--- config.mk ---
export PLATFORM = ihp-sg13g2
export DESIGN_NAME = rd_txn_guard
export DESIGN_NICKNAME = d
export VERILOG_FILES = /design/src/rtl/rd_txn_guard.sv
export SDC_FILE = /design/constraint.sdc
export NUM_CORES = 1
export LEC_CHECK = 0
export ABC_AREA = 0
export BUFFER_PORTS_ARGS = -buffer_cell sg13g2_buf_4
export CORE_MARGIN = 20
export CORE_UTILIZATION = 55
export DETAILED_ROUTE_END_ITERATION = 10
export PLACE_DENSITY_LB_ADDON = 0.12
export SLEW_MARGIN = 20
export SYNTH_ARGS = -nofsm -noshare
export SYNTH_HDL_FRONTEND = slang
export SYNTH_SLANG_ARGS = --single-unit
--- constraint.sdc ---
create_clock -name clk_i -period 8.4 [get_ports clk_i]
set_input_delay 1.26 -clock clk_i [delete_from_list [all_inputs] [get_ports clk_i]]
set_output_delay 1.26 -clock clk_i [all_outputs]
set_load 0.01 [all_outputs]
--- src/rtl/rd_txn_guard.sv ---
// AXI read-path watchdog: tracks in-flight reads in a slot table, enforces three
// latency budgets per transaction and flags unexpected R IDs with a sticky fault.
module rd_txn_guard #(
    parameter int IdWidth      = 4,
    parameter int MaxTxns      = 8,
    parameter int LatencyWidth = 10
) (
    input  logic                           clk_i,
    input  logic                           rst_ni,
    input  logic                           guard_en_i,
    input  logic                           irq_clear_i,
    input  logic                           s_ar_valid_i,
    output logic                           s_ar_ready_o,
    input  logic [IdWidth-1:0]             s_ar_id_i,
    output logic                           m_ar_valid_o,
    input  logic                           m_ar_ready_i,
    input  logic                           r_valid_i,
    input  logic                           r_ready_i,
    input  logic                           r_last_i,
    input  logic [IdWidth-1:0]             r_id_i,
    input  logic [LatencyWidth-1:0]        budget_ar_i,
    input  logic [LatencyWidth-1:0]        budget_first_i,
    input  logic [LatencyWidth-1:0]        budget_last_i,
    output logic                           irq_o,
    output logic [2:0]                     fault_code_o,
    output logic [IdWidth-1:0]             fault_id_o,
    output logic [$clog2(MaxTxns+1)-1:0]   outstanding_o
);
    localparam int CntW = $clog2(MaxTxns + 1);
    localparam int IdxW = $clog2(MaxTxns);

    typedef enum logic [1:0] {
        SlotFree   = 2'd0,
        SlotArWait = 2'd1,
        SlotRFirst = 2'd2,
        SlotRBurst = 2'd3
    } slot_state_e;

    slot_state_e             state_q [MaxTxns];
    slot_state_e             state_d [MaxTxns];
    logic [IdWidth-1:0]      id_q    [MaxTxns];
    logic [IdWidth-1:0]      id_d    [MaxTxns];
    logic [IdxW-1:0]         order_q [MaxTxns];
    logic [IdxW-1:0]         order_d [MaxTxns];
    logic [LatencyWidth-1:0] cnt_q   [MaxTxns];
    logic [LatencyWidth-1:0] cnt_d   [MaxTxns];

    logic               fault_q, fault_d;
    logic [2:0]         code_q, code_d;
    logic [IdWidth-1:0] fid_q, fid_d;
    logic [CntW-1:0]    outstanding_q, outstanding_d;

    logic [MaxTxns-1:0] busy, match, timeout, free_now;
    logic               ar_wait_any, table_full, alloc_ok, alloc_found;
    logic               ar_hs, r_hs, match_any;
    logic [IdxW-1:0]    alloc_idx, alloc_order, dec;
    logic               new_fault;
    logic [2:0]         new_code;
    logic [IdWidth-1:0] new_id;

    assign r_hs      = guard_en_i & r_valid_i & r_ready_i;
    assign match_any = |match;

    for (genvar gi = 0; gi < MaxTxns; gi++) begin : g_slot
        logic [LatencyWidth-1:0] budget;
        always_comb begin
            budget = '0;
            case (state_q[gi])
                SlotArWait: budget = budget_ar_i;
                SlotRFirst: budget = budget_first_i;
                SlotRBurst: budget = budget_last_i;
                default:    budget = '0;
            endcase
        end
        assign busy[gi]    = (state_q[gi] != SlotFree);
        // Only the oldest same-ID read (order 0) may accept an R beat.
        assign match[gi]   = r_hs && (state_q[gi] == SlotRFirst || state_q[gi] == SlotRBurst)
                             && (id_q[gi] == r_id_i) && (order_q[gi] == '0);
        assign timeout[gi] = guard_en_i && busy[gi] && (budget != '0) && (cnt_q[gi] >= budget);
        assign free_now[gi] = busy[gi] && ((timeout[gi] && state_q[gi] != SlotArWait)
                              || (match[gi] && r_last_i));
    end

    assign table_full = &busy;

    always_comb begin
        ar_wait_any = 1'b0;
        alloc_found = 1'b0;
        alloc_idx   = '0;
        alloc_order = '0;
        for (int i = 0; i < MaxTxns; i++) begin
            if (state_q[i] == SlotArWait) ar_wait_any = 1'b1;
            if (!busy[i] && !alloc_found) begin
                alloc_found = 1'b1;
                alloc_idx   = IdxW'(i);
            end
            if (busy[i] && !free_now[i] && id_q[i] == s_ar_id_i) alloc_order = alloc_order + IdxW'(1);
        end
    end

    always_comb begin
        alloc_ok     = guard_en_i & s_ar_valid_i & ~ar_wait_any & ~table_full & ~fault_q;
        m_ar_valid_o = guard_en_i ? (s_ar_valid_i & (ar_wait_any | alloc_ok)) : s_ar_valid_i;
        s_ar_ready_o = guard_en_i ? (m_ar_ready_i & m_ar_valid_o) : m_ar_ready_i;
        ar_hs        = guard_en_i & s_ar_valid_i & m_ar_valid_o & m_ar_ready_i;
    end

    // Descending scan so the lowest slot wins; an unexpected R ID overrides all.
    always_comb begin
        new_fault = 1'b0;
        new_code  = 3'd0;
        new_id    = '0;
        for (int i = MaxTxns - 1; i >= 0; i--) begin
            if (timeout[i]) begin
                new_fault = 1'b1;
                new_code  = (state_q[i] == SlotArWait) ? 3'd1 :
                            (state_q[i] == SlotRFirst) ? 3'd2 : 3'd3;
                new_id    = id_q[i];
            end
        end
        if (r_hs && !match_any) begin
            new_fault = 1'b1;
            new_code  = 3'd4;
            new_id    = r_id_i;
        end
    end

    always_comb begin
        fault_d = fault_q;
        code_d  = code_q;
        fid_d   = fid_q;
        if (guard_en_i) begin
            if (new_fault && (!fault_q || irq_clear_i)) begin
                fault_d = 1'b1;
                code_d  = new_code;
                fid_d   = new_id;
            end else if (irq_clear_i) begin
                fault_d = 1'b0;
                code_d  = 3'd0;
                fid_d   = '0;
            end
        end
    end

    always_comb begin
        dec = '0;
        for (int i = 0; i < MaxTxns; i++) begin
            state_d[i] = state_q[i];
            id_d[i]    = id_q[i];
            order_d[i] = order_q[i];
            cnt_d[i]   = (cnt_q[i] == '1) ? cnt_q[i] : cnt_q[i] + LatencyWidth'(1);
            // Older same-ID reads leaving this cycle move this one up the queue.
            dec = '0;
            for (int j = 0; j < MaxTxns; j++) begin
                if (free_now[j] && id_q[j] == id_q[i] && order_q[j] < order_q[i])
                    dec = dec + IdxW'(1);
            end
            case (state_q[i])
                SlotFree: begin
                    cnt_d[i]   = '0;
                    order_d[i] = '0;
                    if (alloc_ok && alloc_idx == IdxW'(i)) begin
                        id_d[i]    = s_ar_id_i;
                        order_d[i] = alloc_order;
                        state_d[i] = ar_hs ? SlotRFirst : SlotArWait;
                    end
                end
                SlotArWait: begin
                    order_d[i] = order_q[i] - dec;
                    if (ar_hs) begin
                        state_d[i] = SlotRFirst;
                        cnt_d[i]   = '0;
                    end
                end
                default: begin
                    if (free_now[i]) begin
                        state_d[i] = SlotFree;
                        cnt_d[i]   = '0;
                        order_d[i] = '0;
                    end else begin
                        order_d[i] = order_q[i] - dec;
                        if (match[i] && !r_last_i && state_q[i] == SlotRFirst) begin
                            state_d[i] = SlotRBurst;
                            cnt_d[i]   = '0;
                        end
                    end
                end
            endcase
            if (!guard_en_i) begin
                state_d[i] = SlotFree;
                cnt_d[i]   = '0;
                order_d[i] = '0;
            end
        end
    end

    always_comb begin
        outstanding_d = '0;
        for (int i = 0; i < MaxTxns; i++) begin
            if (state_d[i] != SlotFree) outstanding_d = outstanding_d + CntW'(1);
        end
    end

    always_ff @(posedge clk_i or negedge rst_ni) begin
        if (!rst_ni) begin
            for (int i = 0; i < MaxTxns; i++) begin
                state_q[i] <= SlotFree;
                id_q[i]    <= '0;
                order_q[i] <= '0;
                cnt_q[i]   <= '0;
            end
            fault_q       <= 1'b0;
            code_q        <= 3'd0;
            fid_q         <= '0;
            outstanding_q <= '0;
        end else begin
            for (int i = 0; i < MaxTxns; i++) begin
                state_q[i] <= state_d[i];
                id_q[i]    <= id_d[i];
                order_q[i] <= order_d[i];
                cnt_q[i]   <= cnt_d[i];
            end
            fault_q       <= fault_d;
            code_q        <= code_d;
            fid_q         <= fid_d;
            outstanding_q <= outstanding_d;
        end
    end

    assign irq_o         = fault_q;
    assign fault_code_o  = code_q;
    assign fault_id_o    = fid_q;
    assign outstanding_o = outstanding_q;

endmodule
--- ihp-sg13g2_excerpts/config.mk ---
# Excerpt of ihp-sg13g2/config.mk
# The design's config.mk overrides what is set with ?=.
export DONT_USE_CELLS += \
sg13g2_lgcp_1 \
sg13g2_sighold \
sg13g2_slgcp_1 \
sg13g2_dfrbp_2
export IO_PLACER_V ?= Metal2
export IO_PLACER_H ?= Metal3
export MIN_ROUTING_LAYER    ?= Metal2
export MAX_ROUTING_LAYER    ?= Metal5
--- ihp-sg13g2_excerpts/tech.lef ---
# Excerpt of ihp-sg13g2/lef/sg13g2_tech.lef
LAYER Metal1
  TYPE ROUTING ;
  DIRECTION HORIZONTAL ;
  PITCH 0.42 ;
  WIDTH 0.16 ;
END Metal1
LAYER Metal2
  TYPE ROUTING ;
  DIRECTION VERTICAL ;
  PITCH 0.48 ;
  WIDTH 0.20 ;
END Metal2
LAYER Metal3
  TYPE ROUTING ;
  DIRECTION HORIZONTAL ;
  PITCH 0.42 ;
  WIDTH 0.20 ;
END Metal3
LAYER Metal4
  TYPE ROUTING ;
  DIRECTION VERTICAL ;
  PITCH 0.48 ;
  WIDTH 0.20 ;
END Metal4
LAYER Metal5
  TYPE ROUTING ;
  DIRECTION HORIZONTAL ;
  PITCH 0.42 ;
  WIDTH 0.20 ;
END Metal5
# Excerpt of ihp-sg13g2/lef/sg13g2_stdcell.lef
SITE CoreSite
  CLASS CORE ;
  SIZE 0.48 BY 3.78 ;
END CoreSite
--- ihp-sg13g2_excerpts/setRC.tcl ---
# Excerpt of ihp-sg13g2/setRC.tcl
# Resistance in kohm and capacitance in pF, per um of wire. Final timing uses extracted values instead.
set_layer_rc -layer Metal2 -resistance 2.53519E-03 -capacitance 1.69121E-04
set_layer_rc -layer Metal3 -resistance 1.54329E-03 -capacitance 1.82832E-04
set_layer_rc -layer Metal4 -resistance 6.31424E-04 -capacitance 1.66454E-04
set_layer_rc -layer Metal5 -resistance 6.84051E-04 -capacitance 8.57431E-05
set_wire_rc -signal -resistance 2.07259E-03 -capacitance 1.73072E-04
set_wire_rc -clock -resistance 2.48603E-03 -capacitance 1.44812E-04
--- ihp-sg13g2_excerpts/cells.lib ---
/* Parts of the Liberty data used for synthesis and timing (excerpt, values as in the source).
   Cells: for some kinds of gate, the type with the most instances after synthesis of run 1. It also
   covers part of the worst setup path after layout of run 1. Delay tables are given for some arcs
   of that path. Further tables are examples, with their first few index points only. Other cells,
   attributes and tables are omitted. */
/* ihp-sg13g2/lib/sg13g2_stdcell_typ_1p20V_25C.lib */
library (sg13g2_stdcell_typ_1p20V_25C) {
  delay_model : table_lookup;
  capacitive_load_unit (1,pf);
  leakage_power_unit : "1pW";
  time_unit : "1ns";
  voltage_unit : "1V";
  nom_temperature : 25;
  nom_voltage : 1.2;
  operating_conditions (sg13g2_stdcell_typ_1p20V_25C) {
    process : 1;
    temperature : 25;
    voltage : 1.2;
  }
  power_lut_template (POWER_7x7ds1) {
    variable_1 : input_transition_time;
    variable_2 : total_output_net_capacitance;
  }
  lu_table_template (TIMING_DELAY_7x7ds1) {
    variable_1 : input_net_transition;
    variable_2 : total_output_net_capacitance;
  }
  cell (sg13g2_buf_1) {
    area : 7.2576;
    cell_leakage_power : 110.317;
    pin (X) {
      direction : "output";
      function : "A";
    }
    pin (A) {
      direction : "input";
      capacitance : 0.00226339;
    }
  }
  cell (sg13g2_buf_4) {
    area : 14.5152;
    pin (X) {
      direction : "output";
      function : "A";
      timing () {
        related_pin : "A";
        timing_sense : positive_unate;
        timing_type : combinational;
        cell_fall (TIMING_DELAY_7x7ds1) {
          index_1 ("0.0186, 0.0966, 0.174, 0.3294, 0.6408, 1.263, 2.5074");
          index_2 ("0.001, 0.0936, 0.156, 0.2592, 0.432, 0.72, 1.2");
          values ( \
            "0.0624446, 0.126646, 0.162059, 0.219971, 0.3164, 0.47678, 0.744084", \
            "0.0998451, 0.165055, 0.200625, 0.258456, 0.354944, 0.515315, 0.782426", \
            "0.124525, 0.191821, 0.227359, 0.285247, 0.381483, 0.541902, 0.809068", \
            "0.159644, 0.231784, 0.267445, 0.325087, 0.421314, 0.581694, 0.848629", \
            "0.206049, 0.287523, 0.324136, 0.381138, 0.476863, 0.636349, 0.903047", \
            "0.260422, 0.356317, 0.393672, 0.451581, 0.546171, 0.704788, 0.970741", \
            "0.316414, 0.433542, 0.476436, 0.536923, 0.632485, 0.792146, 1.05667" \
          );
        }
      }
    }
    pin (A) {
      direction : "input";
      capacitance : 0.00370215;
    }
  }
  cell (sg13g2_nand2_1) {
    area : 7.2576;
    cell_leakage_power : 81.2456;
    pin (Y) {
      direction : "output";
      function : "!(A*B)";
    }
    pin (A) {
      direction : "input";
      capacitance : 0.00288593;
    }
    pin (B) {
      direction : "input";
      capacitance : 0.00297812;
    }
  }
  cell (sg13g2_nor2_1) {
    area : 7.2576;
    cell_leakage_power : 82.9235;
    pin (Y) {
      direction : "output";
      function : "!(A+B)";
    }
    pin (A) {
      direction : "input";
      capacitance : 0.00304068;
    }
    pin (B) {
      direction : "input";
      capacitance : 0.00291906;
    }
  }
  cell (sg13g2_nor2b_1) {
    area : 9.072;
    pin (Y) {
      direction : "output";
      function : "!(A+!B_N)";
      timing () {
        related_pin : "B_N";
        timing_sense : positive_unate;
        timing_type : combinational;
        cell_fall (TIMING_DELAY_7x7ds1) {
          index_1 ("0.0186, 0.0966, 0.174, 0.3294, 0.6408, 1.263, 2.5074");
          index_2 ("0.001, 0.0234, 0.039, 0.0648, 0.108, 0.18, 0.3");
          values ( \
            "0.0589287, 0.112919, 0.147915, 0.205441, 0.3015, 0.46138, 0.72774", \
            "0.0923238, 0.147495, 0.182569, 0.240117, 0.336242, 0.49602, 0.762228", \
            "0.113054, 0.169206, 0.204346, 0.261917, 0.358008, 0.517771, 0.78403", \
            "0.141796, 0.200574, 0.23575, 0.293502, 0.38953, 0.549345, 0.81555", \
            "0.180153, 0.243676, 0.279303, 0.336598, 0.432651, 0.592597, 0.858562", \
            "0.227179, 0.300972, 0.337455, 0.394904, 0.490573, 0.650177, 0.915576", \
            "0.280666, 0.371576, 0.412031, 0.471462, 0.567971, 0.728887, 0.994759" \
          );
        }
      }
    }
    pin (A) {
      direction : "input";
      capacitance : 0.00292348;
    }
    pin (B_N) {
      direction : "input";
      capacitance : 0.00226593;
    }
  }
  cell (sg13g2_xnor2_1) {
    area : 14.5152;
    cell_leakage_power : 194.767;
    pin (Y) {
      direction : "output";
      function : "!(A^B)";
      internal_power () {
        related_pin : "B";
        rise_power (POWER_7x7ds1) {
          index_1 ("0.0186, 0.0966, 0.174");
          index_2 ("0.001, 0.0234, 0.039");
          values ( \
            "0.00795466, 0.0079216, 0.00774113", \
            "0.00761747, 0.00777512, 0.00773681", \
            "0.00762305, 0.00778906, 0.00773407" \
          );
        }
      }
    }
    pin (A) {
      direction : "input";
      capacitance : 0.00562179;
    }
    pin (B) {
      direction : "input";
      capacitance : 0.00508831;
    }
  }
}
# After elaboration in Yosys (flattened, before gate mapping)
# Index checks and enable logic that the tools add are counted.
[totals] output_inout_bits=14 inputBits=47 register_bits=164
[classes] muxes=290 bitwise=14 n_lt_le_gt_ge=72 reduce_logical=335 n_eq_ne=119 addsub=86
[ops] operator="10-bit 2-to-1 mux" n=40
[ops] operator="3-bit 2-to-1 mux" n=103
[ops] operator="4-bit == test" n=72
[ops] operator="1-bit logical AND" n=241
[ops] operator="10-bit case mux with 3 select lines" n=8
[ops] operator="3-bit < comparator" n=64
[ops] operator="3-bit by 1-bit adder with 3-bit output, second input constant" n=63
[ops] operator="10-bit case mux with 2 select lines" n=8
[ops] operator="2-bit 2-to-1 mux" n=50
[ops] operator="10-bit by 1-bit adder with 10-bit output, second input constant" n=8
[ops] operator="10-bit == test, second input constant" n=8
[ops] operator="10-bit greater-or-equal comparator" n=8
[ops] operator="10-bit nonzero test" n=8
[ops] operator="4-bit 2-to-1 mux" n=18
[ops] operator="3-bit case mux with 2 select lines" n=8
[ops] operator="1-bit 2-to-1 mux" n=47
[ops] operator="2-bit nonzero test" n=17
[ops] operator="2-bit == test, second input constant" n=16
[ops] operator="2-bit case mux with 2 select lines" n=8
[ops] operator="4-bit by 1-bit adder with 4-bit output, second input constant" n=7
[ops] operator="3-bit zero test" n=9
[ops] operator="1-bit zero test" n=24
[ops] operator="3-bit subtractor" n=8
[ops] operator="2-bit AND reduction" n=9
[ops] operator="other kinds (12)" n=64

# Logic depth before layout (Yosys ltp)
# Gate-level depths: netlist of run 1.
[depth] word_depth=43 ltp_mapped=24 depth_no_buf=15

# Worst setup path after synthesis of run 1
# No wires, ideal clock.
[synth_timing] kind="in2reg" startpoint="input budget_last_i[5]" endpoint="register order_q[23] in the netlist's numbering" cell_stages=20 slack_ns=4.688 arrival_time_ns=3.594 cell_sequence="buf_2 -> mux2_1 -> a22oi_1 -> buf_1 -> nand4_1 -> nor3_2 -> nor2_1 -> buf_2 -> a221oi_1 -> buf_2 -> nand3b_1 -> a221oi_1 -> or4_1 -> buf_4 -> mux2_1 -> a21oi_1 -> a21o_1 -> nor4_1 -> mux2_1 -> a21o_1"
[synth_lines] item="start, declared" line_no="23" rtl="input logic [LatencyWidth-1:0] budget_last_i,"
[synth_lines] item="end signal, assigned by index" line_no="220" rtl="order_q[i] <= order_d[i];"
[synth_lines] item="end, declared" line_no="43" rtl="logic [IdxW-1:0] order_q [MaxTxns];"

# Cells and area after synthesis of run 1, for the excerpt's cell types
[synth_cells_by_type] cell="buf_1" n=295 total_area_um2=2141.0
[synth_cells_by_type] cell="xnor2_1" n=244 total_area_um2=3541.7
[synth_cells_by_type] cell="nand2_1" n=240 total_area_um2=1741.8
[synth_cells_by_type] cell="nor2_1" n=229 total_area_um2=1662.0
[synth_cells_by_type] cell="nor2b_1" n=88 total_area_um2=798.3
[synth_cells_by_type] cell="buf_4" n=56 total_area_um2=812.9
[synth_cells_by_type] cell="types not in the excerpt (34)" n=2103 total_area_um2=29494.4
[synth_cells_by_type] cell="all cells" n=3255 total_area_um2=40192.1

# Cell delays on the worst setup path of the routed design of run 1
# Loads are pin plus wire capacitance. Wire resistance can move a delay away from a plain table lookup.
[layout_launch] kind="in2reg" port_arrival_ns=1.2600
[layout_arcs] cell="buf_4" arc="A -> X" edges="fall -> fall" wire_delay_in_ns=0.0001 in_slew_ns=0.0002 fanout=4 output_load_pF=0.0276 arc_delay_ns=0.0716
[layout_arcs] cell="buf_1" arc="A -> X" edges="fall -> fall" wire_delay_in_ns=0.0005 in_slew_ns=0.0341 fanout=7 output_load_pF=0.0374 arc_delay_ns=0.1458
[layout_arcs] cell="a22oi_1" arc="A1 -> Y" edges="fall -> rise" wire_delay_in_ns=0.0003 in_slew_ns=0.1210 fanout=4 output_load_pF=0.0294 arc_delay_ns=0.2622
[layout_arcs] cell="a22oi_1" arc="A2 -> Y" edges="rise -> fall" wire_delay_in_ns=0.0008 in_slew_ns=0.2733 fanout=3 output_load_pF=0.0128 arc_delay_ns=0.1866
[layout_arcs] cell="and3_1" arc="A -> X" edges="fall -> fall" wire_delay_in_ns=0.0001 in_slew_ns=0.1245 fanout=2 output_load_pF=0.0075 arc_delay_ns=0.1203
[layout_arcs] cell="nor2b_1" arc="B_N -> Y" edges="fall -> fall" wire_delay_in_ns=0.0001 in_slew_ns=0.0360 fanout=2 output_load_pF=0.0080 arc_delay_ns=0.0832
[layout_arcs] cell="a221oi_1" arc="A2 -> Y" edges="fall -> rise" wire_delay_in_ns=0.0001 in_slew_ns=0.0375 fanout=7 output_load_pF=0.0781 arc_delay_ns=0.8038
[layout_arcs] cell="nor4_1" arc="A -> Y" edges="rise -> fall" wire_delay_in_ns=0.0047 in_slew_ns=1.0098 fanout=7 output_load_pF=0.0327 arc_delay_ns=0.4364
[layout_arcs] cell="nand2b_1" arc="A_N -> Y" edges="fall -> fall" wire_delay_in_ns=0.0004 in_slew_ns=0.3119 fanout=5 output_load_pF=0.0285 arc_delay_ns=0.2583
[layout_arcs] cell="mux2_1" arc="S -> X" edges="fall -> rise" wire_delay_in_ns=0.0003 in_slew_ns=0.1761 fanout=1 output_load_pF=0.0037 arc_delay_ns=0.1782
[layout_arcs] cell="and4_1" arc="D -> X" edges="rise -> rise" wire_delay_in_ns=0.0000 in_slew_ns=0.0354 fanout=2 output_load_pF=0.0096 arc_delay_ns=0.1775
[layout_arcs] cell="a22oi_1" arc="A2 -> Y" edges="rise -> fall" wire_delay_in_ns=0.0001 in_slew_ns=0.0624 fanout=4 output_load_pF=0.0213 arc_delay_ns=0.1551
[layout_arcs] cell="o21ai_1" arc="A1 -> Y" edges="fall -> rise" wire_delay_in_ns=0.0002 in_slew_ns=0.1602 fanout=7 output_load_pF=0.0680 arc_delay_ns=0.5842
[layout_arcs] cell="and2_1" arc="B -> X" edges="rise -> rise" wire_delay_in_ns=0.0009 in_slew_ns=0.6811 fanout=1 output_load_pF=0.0040 arc_delay_ns=0.2092
[layout_arcs] cell="or4_1" arc="A -> X" edges="rise -> rise" wire_delay_in_ns=0.0000 in_slew_ns=0.0465 fanout=1 output_load_pF=0.0029 arc_delay_ns=0.0887
[layout_capture] arrival_time_ns=5.0299 required_time_ns=8.6777 slack_ns=3.6478

==> out/summary.txt, run 1 <==
row count - 70
synthesized instance count - 3255
MaxCap Viol Count - 0
worst endpoint required time - 8680 ps
Die H - 310 microns
Clock Tree Root - buf_8
critical path arrival - 5030 ps
nature of the critical path startpoint - input port
number of global-route vias before repair - 22200
first-pass GRT wire length - 167 mm
DR WL/cell - 36.7 microns
DRC viols - 0
largest net degree at the start of global routing - 17
CTS buffer count - 49
library cells used by synthesis - 40
num tapcells - 0
Worst Tran Pin Value - 1150 ps
DRT Wirelength - 115 mm
Internal - 1.84 mW
Cells after DPL - 3075
IO buf count - 60
number of DRC markers in iteration 0 - 2195
Clock Skews - 11.2 ps
hold slack - 288 ps
detail-routed via count per cell - 7.70
crit-path max FO - 7
crit share post-route - 56.6%
WS Path Type - input port to flop
Sw Pwr - 568 uW
YS warnings - 1
diode count - 0
combinational power share - 16.9%
hold path cells - 2
failing checks - fanout limit
post-route cell area - 0.0397 sq mm
Cell Count, Final, Fillers Out - 3128
vias post-DR - 24100
Final Hold Fails - 0
Seq cells post-synth - 164
commonest non-fill, non-tap cell in the layout - buf_1
# resized after CTS - 0
Skew-Pair Late Insertion Delay - 390 ps
clk slew on worst S/H paths - 30 ps
Max clock buf depth - 3
pwr dens - 60.7 mW/mm^2
Ports - 61
Cell Area, Synth - 0.0402 sq mm
hold_buf cts - 0
Final TNS setup - 0 ps
first-pass iteration count of the detailed router - 5
Reg power frac - 47.3%
final setup fails - 0
switching share of power - 23.6%
Starting Density - 56.3%
grt total ovfl - 0
fin. max-slew vios - 0
LEAKAGE - 2150 nW
relative slew slack - 54.2%
CTS tree - done
antenna violations before repair - 0
worst slack, placed - 3480 ps
total track usage - 15.0%
RSZ-0062 raised after global routing - no
Final Wtd Congestion - 0.622
Post-DP Area - 0.0382 sq mm
Post-DRT Antenna Nets - 0
PnR worst setup slack - 3650 ps
Synth Net Count - 3302
min Tclk post-route - 4750 ps
nets - 3173
H-tree depth - 5
most frequent cells in the layout - buf_1 (258), xnor2_1 (244), nand2_1 (240)
Peak VDD IR - 1940 uV
Worst setup EP type - flop
Die W - 310 microns
DPL Wire Length - 92.9 mm
Syn Area/Cell - 12.3 sq um
share of layout cells above drive strength 1 - 4.54%
Die Footprint - 0.0963 sq mm
clock network power share - 35.8%
Syn-to-layout area delta - -1.25%
sequential share of the synthesized area - 20.0%
Fill cells - 4135
CTS sink cnt - 164
postcts setup bufs - 0
outcome - finished, violations left
worst min path class - flop to flop
R2R depth - 16
f_max - 0.210 GHz
Core ar. - 0.0714 sq mm
max-fanout violation count - 1
[path summary, 6_finish.rpt]
check                                 from              end  slack, ps
setup reg to reg               state_q[10]      order_q[20]       3980
hold / removal             fault_code_o[0]  fault_code_o[0]        290
max in group asynchronous           rst_ni         cnt_q[2]       5820
min in group asynchronous           rst_ni      order_q[18]       1130
hold reg to reg            fault_code_o[0]  fault_code_o[0]        290
setup / recovery            budget_ar_i[8]      order_q[20]       3650
[Yosys cell counts (all sizes together)]
cell    count  share of area, %
o21ai     224               5.1
a21o       73               2.3
and3       35               1.1
nand3     122               2.8
a221oi     79               2.9
nand2     243               4.4
nor3       86               2.0
xor2       87               3.1
nand3b     24              0.76
nand2b     65               1.5
nor2b      92               2.1
or3        28              0.89
buf       498                12
a21oi     212               4.9
inv        94               1.3
nor4       82               2.3
a22oi     158               4.3
xnor2     244               8.8
nor2      230               4.2
and2       85               1.9
nand4     105               2.8
and4       16              0.58
or2        48               1.1
or4        20              0.73
mux2      141               6.4
dfrbpq    164                20
[power groups by stage]
stage / Combinational, mW / Clock [mW] / Sequential (mW)
floorplan: 0.290 / 0 / 1.12
global placement: 0.386 / 0 / 1.15
detailed placement: 0.393 / 0 / 1.15
CTS: 0.395 / 0.863 / 1.14
global route: 0.432 / 0.898 / 1.14
finish: 0.407 / 0.862 / 1.14
[registers in the layout, summed over array words and instances, names as in the netlist]
name / cells
fault_id_o: 4
fault_code_o: 3
order_q: 24
id_q: 32
outstanding_o: 4
state_q: 16
cnt_q: 80
irq_o: 1
[kinds of logic (layout without fill, tap and decap cells)]
group	Yosys count	after routing	share of synthesized area, %
flops	164	164	20.0
buf+inv	592	465	13.2
compound gates	746	746	19.3
xor+xnor	331	331	12.0
simple gates	1281	1281	29.2
mux	141	141	6.40
[worst max-delay path, stage by stage]
cell      delay (ps)
buf_4             70
buf_1            150
a22oi_1          260
a22oi_1          190
and3_1           120
nor2b_1           80
a221oi_1         800
nor4_1           440
nand2b_1         260
mux2_1           180
and4_1           180
a22oi_1          160
o21ai_1          580
and2_1           210
or4_1             90
[per-stage QoR]
step / util, % / total power [mW]
after floorplan: - / 1.41
after global placement: 53.5 / 1.53
after detailed placement: 53.5 / 1.54
after CTS: 55.6 / 2.40
after global routing: 55.6 / 2.47
final: 55.6 / 2.41
[layer usage]
layer,track usage (%),share of wire [%],wire length [microns],vias to the layer above
Metal5,0.292,1.2,1430,-
Metal4,1.31,9.8,11200,121
Metal3,25.8,47,54100,1652
Metal2,33.5,42,48100,11200
Metal1,-,-,-,11100
[layout make-up]
| cell class | instances | area, sq um | share of cell area (%) |
|---|---|---|---|
| Multi-Input combinational cell | 2499 | 26900 | 67.7 |
| Clock buffer | 49 | 1500 | 3.79 |
| Clock inverter | 4 | 21.8 | 0.0549 |
| Timing Repair Buffer | 318 | 2740 | 6.91 |
| Inverter | 94 | 512 | 1.29 |
| Sequential cell | 164 | 8030 | 20.2 |
(Power assumes the default switching activity.)
==> run 2: changes to the inputs <==
==> constraint.sdc (replaced) <==
create_clock -name clk_i -period 4.5 [get_ports clk_i]
set_input_delay 0.675 -clock clk_i [delete_from_list [all_inputs] [get_ports clk_i]]
set_output_delay 0.675 -clock clk_i [all_outputs]
set_load 0.01 [all_outputs]
==> run 2 against run 1 <==
The run still ends with fanout limit unresolved. Non-clock buffer count grew 17. Via count is 0.44% lower. Clock skew up 7.0 ps. Routed wire length is 0.52% lower. Critical endpoint is now order_q[17]. Highest routed layer unchanged.
==> out/summary.txt, run 2 (same netlist as run 1, synthesis figures left out) <==
outcome - finished, violations left
failing checks - fanout limit
number of global-route vias before repair - 22300
num tapcells - 0
vias post-DR - 24000
pwr dens - 113 mW/mm^2
Starting Density - 56.3%
worst endpoint required time - 4770 ps
WS Path Type - flop to flop
CTS buffer count - 49
grt total ovfl - 0
R2R Path Start - id_q[30]
Die W - 310 microns
max reg flops - 80
most frequent cells in the layout - buf_1 (274), xnor2_1 (244), nand2_1 (240)
number of DRC markers in iteration 0 - 2251
detail-routed via count per cell - 7.62
nets - 3190
Final TNS setup - 0 ps
top flop regs - cnt_q x80, id_q x32, order_q x24
crit-path max FO - 6
Core ar. - 0.0714 sq mm
Clock Tree Root - buf_8
Cells after DPL - 3092
Worst setup EP type - flop
commonest non-fill, non-tap cell in the layout - buf_1
CP peak stage delay - 460 ps
DR WL/cell - 36.3 microns
share of layout cells above drive strength 1 - 4.55%
Cell Count, Final, Fillers Out - 3145
Syn-to-layout area delta - -0.943%
Final Hold Fails - 0
Die Footprint - 0.0963 sq mm
MaxCap Viol Count - 0
Peak VDD IR - 4160 uV
worst-path cell chain - buf_1 -> xnor2_1 -> nand4_1 -> or3_1 -> nor4_1 -> o21ai_1 -> and4_1 -> mux2_1 -> buf_1 -> o21ai_1 -> a21oi_1 -> nor3_2 -> or4_1 -> nand4_1 -> mux2_1 -> nand2_1
Top reg by flops - cnt_q
Die H - 310 microns
DPL Wire Length - 92.3 mm
Worst Tran Pin Value - 747 ps
Max clock buf depth - 3
max-fanout violation count - 1
nature of the critical path startpoint - flop
CTS tree - done
total track usage - 15.0%
Crit-path slowest cell - nor4_1
DRC viols - 0
fin. max-slew vios - 0
clk slew on worst S/H paths - 30 ps
# resized after CTS - 0
first-pass GRT wire length - 167 mm
min Tclk post-route - 3980 ps
largest net degree at the start of global routing - 17
first-pass iteration count of the detailed router - 6
hold_buf cts - 0
postcts setup bufs - 0
LEAKAGE - 2140 nW
crit path from - id_q[30]
f_max - 0.251 GHz
diode count - 0
Skew-Pair Late Insertion Delay - 390 ps
Ports - 61
RSZ-0062 raised after global routing - no
crit share post-route - 88.5%
Post-DRT Antenna Nets - 0
DRT Wirelength - 114 mm
critical path arrival - 4250 ps
H-tree depth - 5
IO buf count - 60
row count - 70
Final Wtd Congestion - 0.571
hold_sp - fault_code_o[0]
Clock Skews - 18.2 ps
worst min path class - flop to flop
CTS sink cnt - 164
antenna violations before repair - 0
relative slew slack - 70.2%
final setup fails - 0
## run 2: area by class of cell
cell class	count	area, sq um
Fill cell	4150	31600
Multi-Input combinational cell	2499	26900
Sequential cell	164	8030
Timing Repair Buffer	335	2870
Clock buffer	49	1500
Inverter	94	512
Clock inverter	4	21.8
## run 2: critical path: cells and delay by family, from the launching register on
kind                      cells  cell delay (ps)
xor gates and xnor gates      1              150
AOI/OAI and AO/OA             3              860
muxes                         2              320
DFF                           1              290
buffers and inverters         2              410
and+or+nand+nor               8             1820
## run 2: where the power goes
| part | switching (mW) | internal [mW] |
|---|---|---|
| Sequential | 0.0777 | 2.05 |
| Combinational | 0.440 | 0.318 |
| Clock | 0.555 | 1.06 |
| Total | 1.07 | 3.43 |
## run 2: layer usage
layer   up-vias  GRT usage (%)  wire length [microns]
Metal1    11100              -                      -
Metal2    11100           32.8                  47400
Metal3     1573           26.0                  54000
Metal4      120           1.63                  11300
Metal5        -          0.324                   1530
## run 2: through the flow
stage	hold WS [ps]	instance area, sq um	setup slack (ps)	utilization (%)	total power [mW]
final	297	39800	518	55.8	4.51
after floorplan	287	40200	1370	-	2.64
after global placement	282	38300	576	53.6	2.87
after CTS	294	39800	702	55.8	4.49
after detailed placement	286	38300	527	53.6	2.88
after global routing	323	39800	220	55.8	4.63
## run 2: final timing paths
kind	end	slack, ps	cells after the start
max in group asynchronous	id_q[3]	2880	5
worst max register to register	order_q[17]	520	16
worst min-delay path	fault_code_o[0]	300	2
worst max-delay path	order_q[17]	520	16
min in group asynchronous	cnt_q[11]	520	1
worst min register to register	fault_code_o[0]	300	2
==> run 3: changes to the inputs <==
==> constraint.sdc (replaced) <==
create_clock -name clk_i -period 4.54 [get_ports clk_i]
set_input_delay 0.681 -clock clk_i [delete_from_list [all_inputs] [get_ports clk_i]]
set_output_delay 0.681 -clock clk_i [all_outputs]
set_load 0.01 [all_outputs]
==> run 3 against run 2 <==
The flow still finishes with violations (fanout limit). Sequential power hardly changed. Clock-buffer cell count unchanged. Power shrank 0.72%. Final area is 0.16% higher. Global-route usage barely moved. First-iteration DRC count grew 3.9%. Maximum frequency rose by 1.7%. Critical path type unchanged. Combinational power about the same. Register-to-register slack improved by 110 ps. Die area unchanged. Critical path depth is 1 higher. Non-clock buffer count is 9 higher.
==> out/summary.txt, run 3 (same netlist as run 1, synthesis figures left out) <==
outcome - finished, violations left
failing checks - fanout limit
flop-to-flop setup slack - 620 ps
LEAKAGE - 2140 nW
final setup fails - 0
Core ar. - 0.0714 sq mm
Worst setup EP type - flop
number of global-route vias before repair - 22300
total track usage - 15.0%
first-pass iteration count of the detailed router - 5
Cells after DPL - 3101
max-fanout violation count - 1
Hold Crit Endpoint - fault_code_o[0]
clock network power share - 35.9%
Clock Skews - 17.7 ps
Final Hold Fails - 0
most frequent cells in the layout - buf_1 (283), xnor2_1 (244), nand2_1 (240)
relative slew slack - 69.7%
R2R Path Start - state_q[8]
Cell Count, Final, Fillers Out - 3154
nets - 3199
pwr dens - 112 mW/mm^2
Sw Pwr - 1.07 mW
DR WL/cell - 36.1 microns
share of layout cells above drive strength 1 - 4.53%
Fill cells - 4136
min Tclk post-route - 3920 ps
crit share post-route - 86.3%
grt total ovfl - 0
Syn-to-layout area delta - -0.781%
Die H - 310 microns
hold_sp - fault_code_o[0]
Top reg by flops - cnt_q
top flop regs - cnt_q x80, id_q x32, order_q x24
worst endpoint required time - 4800 ps
num tapcells - 0
DPL Wire Length - 92.0 mm
worst slack, placed - 536 ps
vias post-DR - 24000
CTS sink cnt - 164
crit-path max FO - 8
DRT Wirelength - 114 mm
detail-routed via count per cell - 7.61
Final TNS setup - 0 ps
critical path arrival - 4180 ps
nature of the critical path startpoint - flop
R2R depth - 17
PnR worst setup slack - 624 ps
f_max - 0.255 GHz
Crit Reg-Reg Endpoint - order_q[20]
Worst Tran Pin Value - 759 ps
post-route cell area - 0.0399 sq mm
CTS buffer count - 49
worst min path class - flop to flop
RSZ-0062 raised after global routing - no
Ports - 61
commonest non-fill, non-tap cell in the layout - buf_1
number of DRC markers in iteration 0 - 2338
Reg power frac - 47.1%
DRC viols - 0
# resized after CTS - 0
hold_buf cts - 0
H-tree depth - 5
Clock Tree Root - buf_8
Peak VDD IR - 4670 uV
Die Footprint - 0.0963 sq mm
Post-DRT Antenna Nets - 0
Skew-Pair Late Insertion Delay - 400 ps
Max clock buf depth - 3
postcts setup bufs - 0
max reg flops - 80
MaxCap Viol Count - 0
Starting Density - 56.3%
Final Wtd Congestion - 0.614
largest net degree at the start of global routing - 17
combinational power share - 16.9%
row count - 70
diode count - 0
first-pass GRT wire length - 167 mm
WS Path Type - flop to flop
Die W - 310 microns
Post-DP Area - 0.0384 sq mm
Internal - 3.40 mW
clk slew on worst S/H paths - 30 ps
hold path cells - 2
IO buf count - 60
switching share of power - 23.9%
CTS tree - done
antenna violations before repair - 0
fin. max-slew vios - 0
-- run 3: worst max-delay path by stage --
stage | from | endpoint | slack [ps] | depth (start not counted)
global route | state_q[8] | order_q[20] | 380 | 17
detailed placement | budget_ar_i[0] | order_q[10] | 540 | 18
CTS | state_q[12] | order_q[10] | 670 | 18
floorplan | budget_last_i[5] | order_q[23] | 1410 | 20
global placement | budget_ar_i[0] | order_q[10] | 610 | 18
finish | state_q[8] | order_q[20] | 620 | 17
-- run 3: per-layer routing --
metal | up-vias | track usage, % | routed length (microns)
Metal1 | 11100 | - | -
Metal2 | 11200 | 33.0 | 47800
Metal3 | 1546 | 25.6 | 53800
Metal4 | 101 | 1.66 | 10900
Metal5 | - | 0.342 | 1320
-- run 3: power by group through the flow --
stage                     combinational, mW  clock, mW  sequential (mW)
after floorplan                       0.536          0             2.08
after global placement                0.717          0             2.13
after detailed placement              0.732          0             2.13
after CTS                             0.736       1.61             2.11
after global routing                  0.801       1.67             2.12
final                                 0.757       1.61             2.11
-- run 3: layout make-up --
cell class	count	area, sq um	area share [%]
clock buffer	49	1500	3.77
clock inverter	4	21.8	0.0546
inverter	94	512	1.28
multi-input combinational	2499	26900	67.4
sequential	164	8030	20.1
timing repair buffer	344	2930	7.36
-- run 3: stage by stage --
stage	util (%)	hold WS, ps	total power, mW
5_1_grt	55.9	301	4.59
6_report	55.9	287	4.47
3_5_place_dp	53.7	283	2.86
3_3_place_gp	53.7	283	2.84
2_1_floorplan	-	287	2.61
4_1_cts	55.9	290	4.45
-- run 3: critical path, stage by stage, from the launching register on --
cell      delay, ps
dfrbpq_1        280
nor2b_1         360
buf_1           230
a22oi_1         160
a22oi_1         110
a221oi_1        100
o21ai_1         410
a21o_1          320
nand3_1         230
buf_1           200
nor2_1          180
o21ai_1         110
and4_1          110
a22oi_1         190
o21ai_1         370
buf_1           160
and2_1           80
or4_1           190
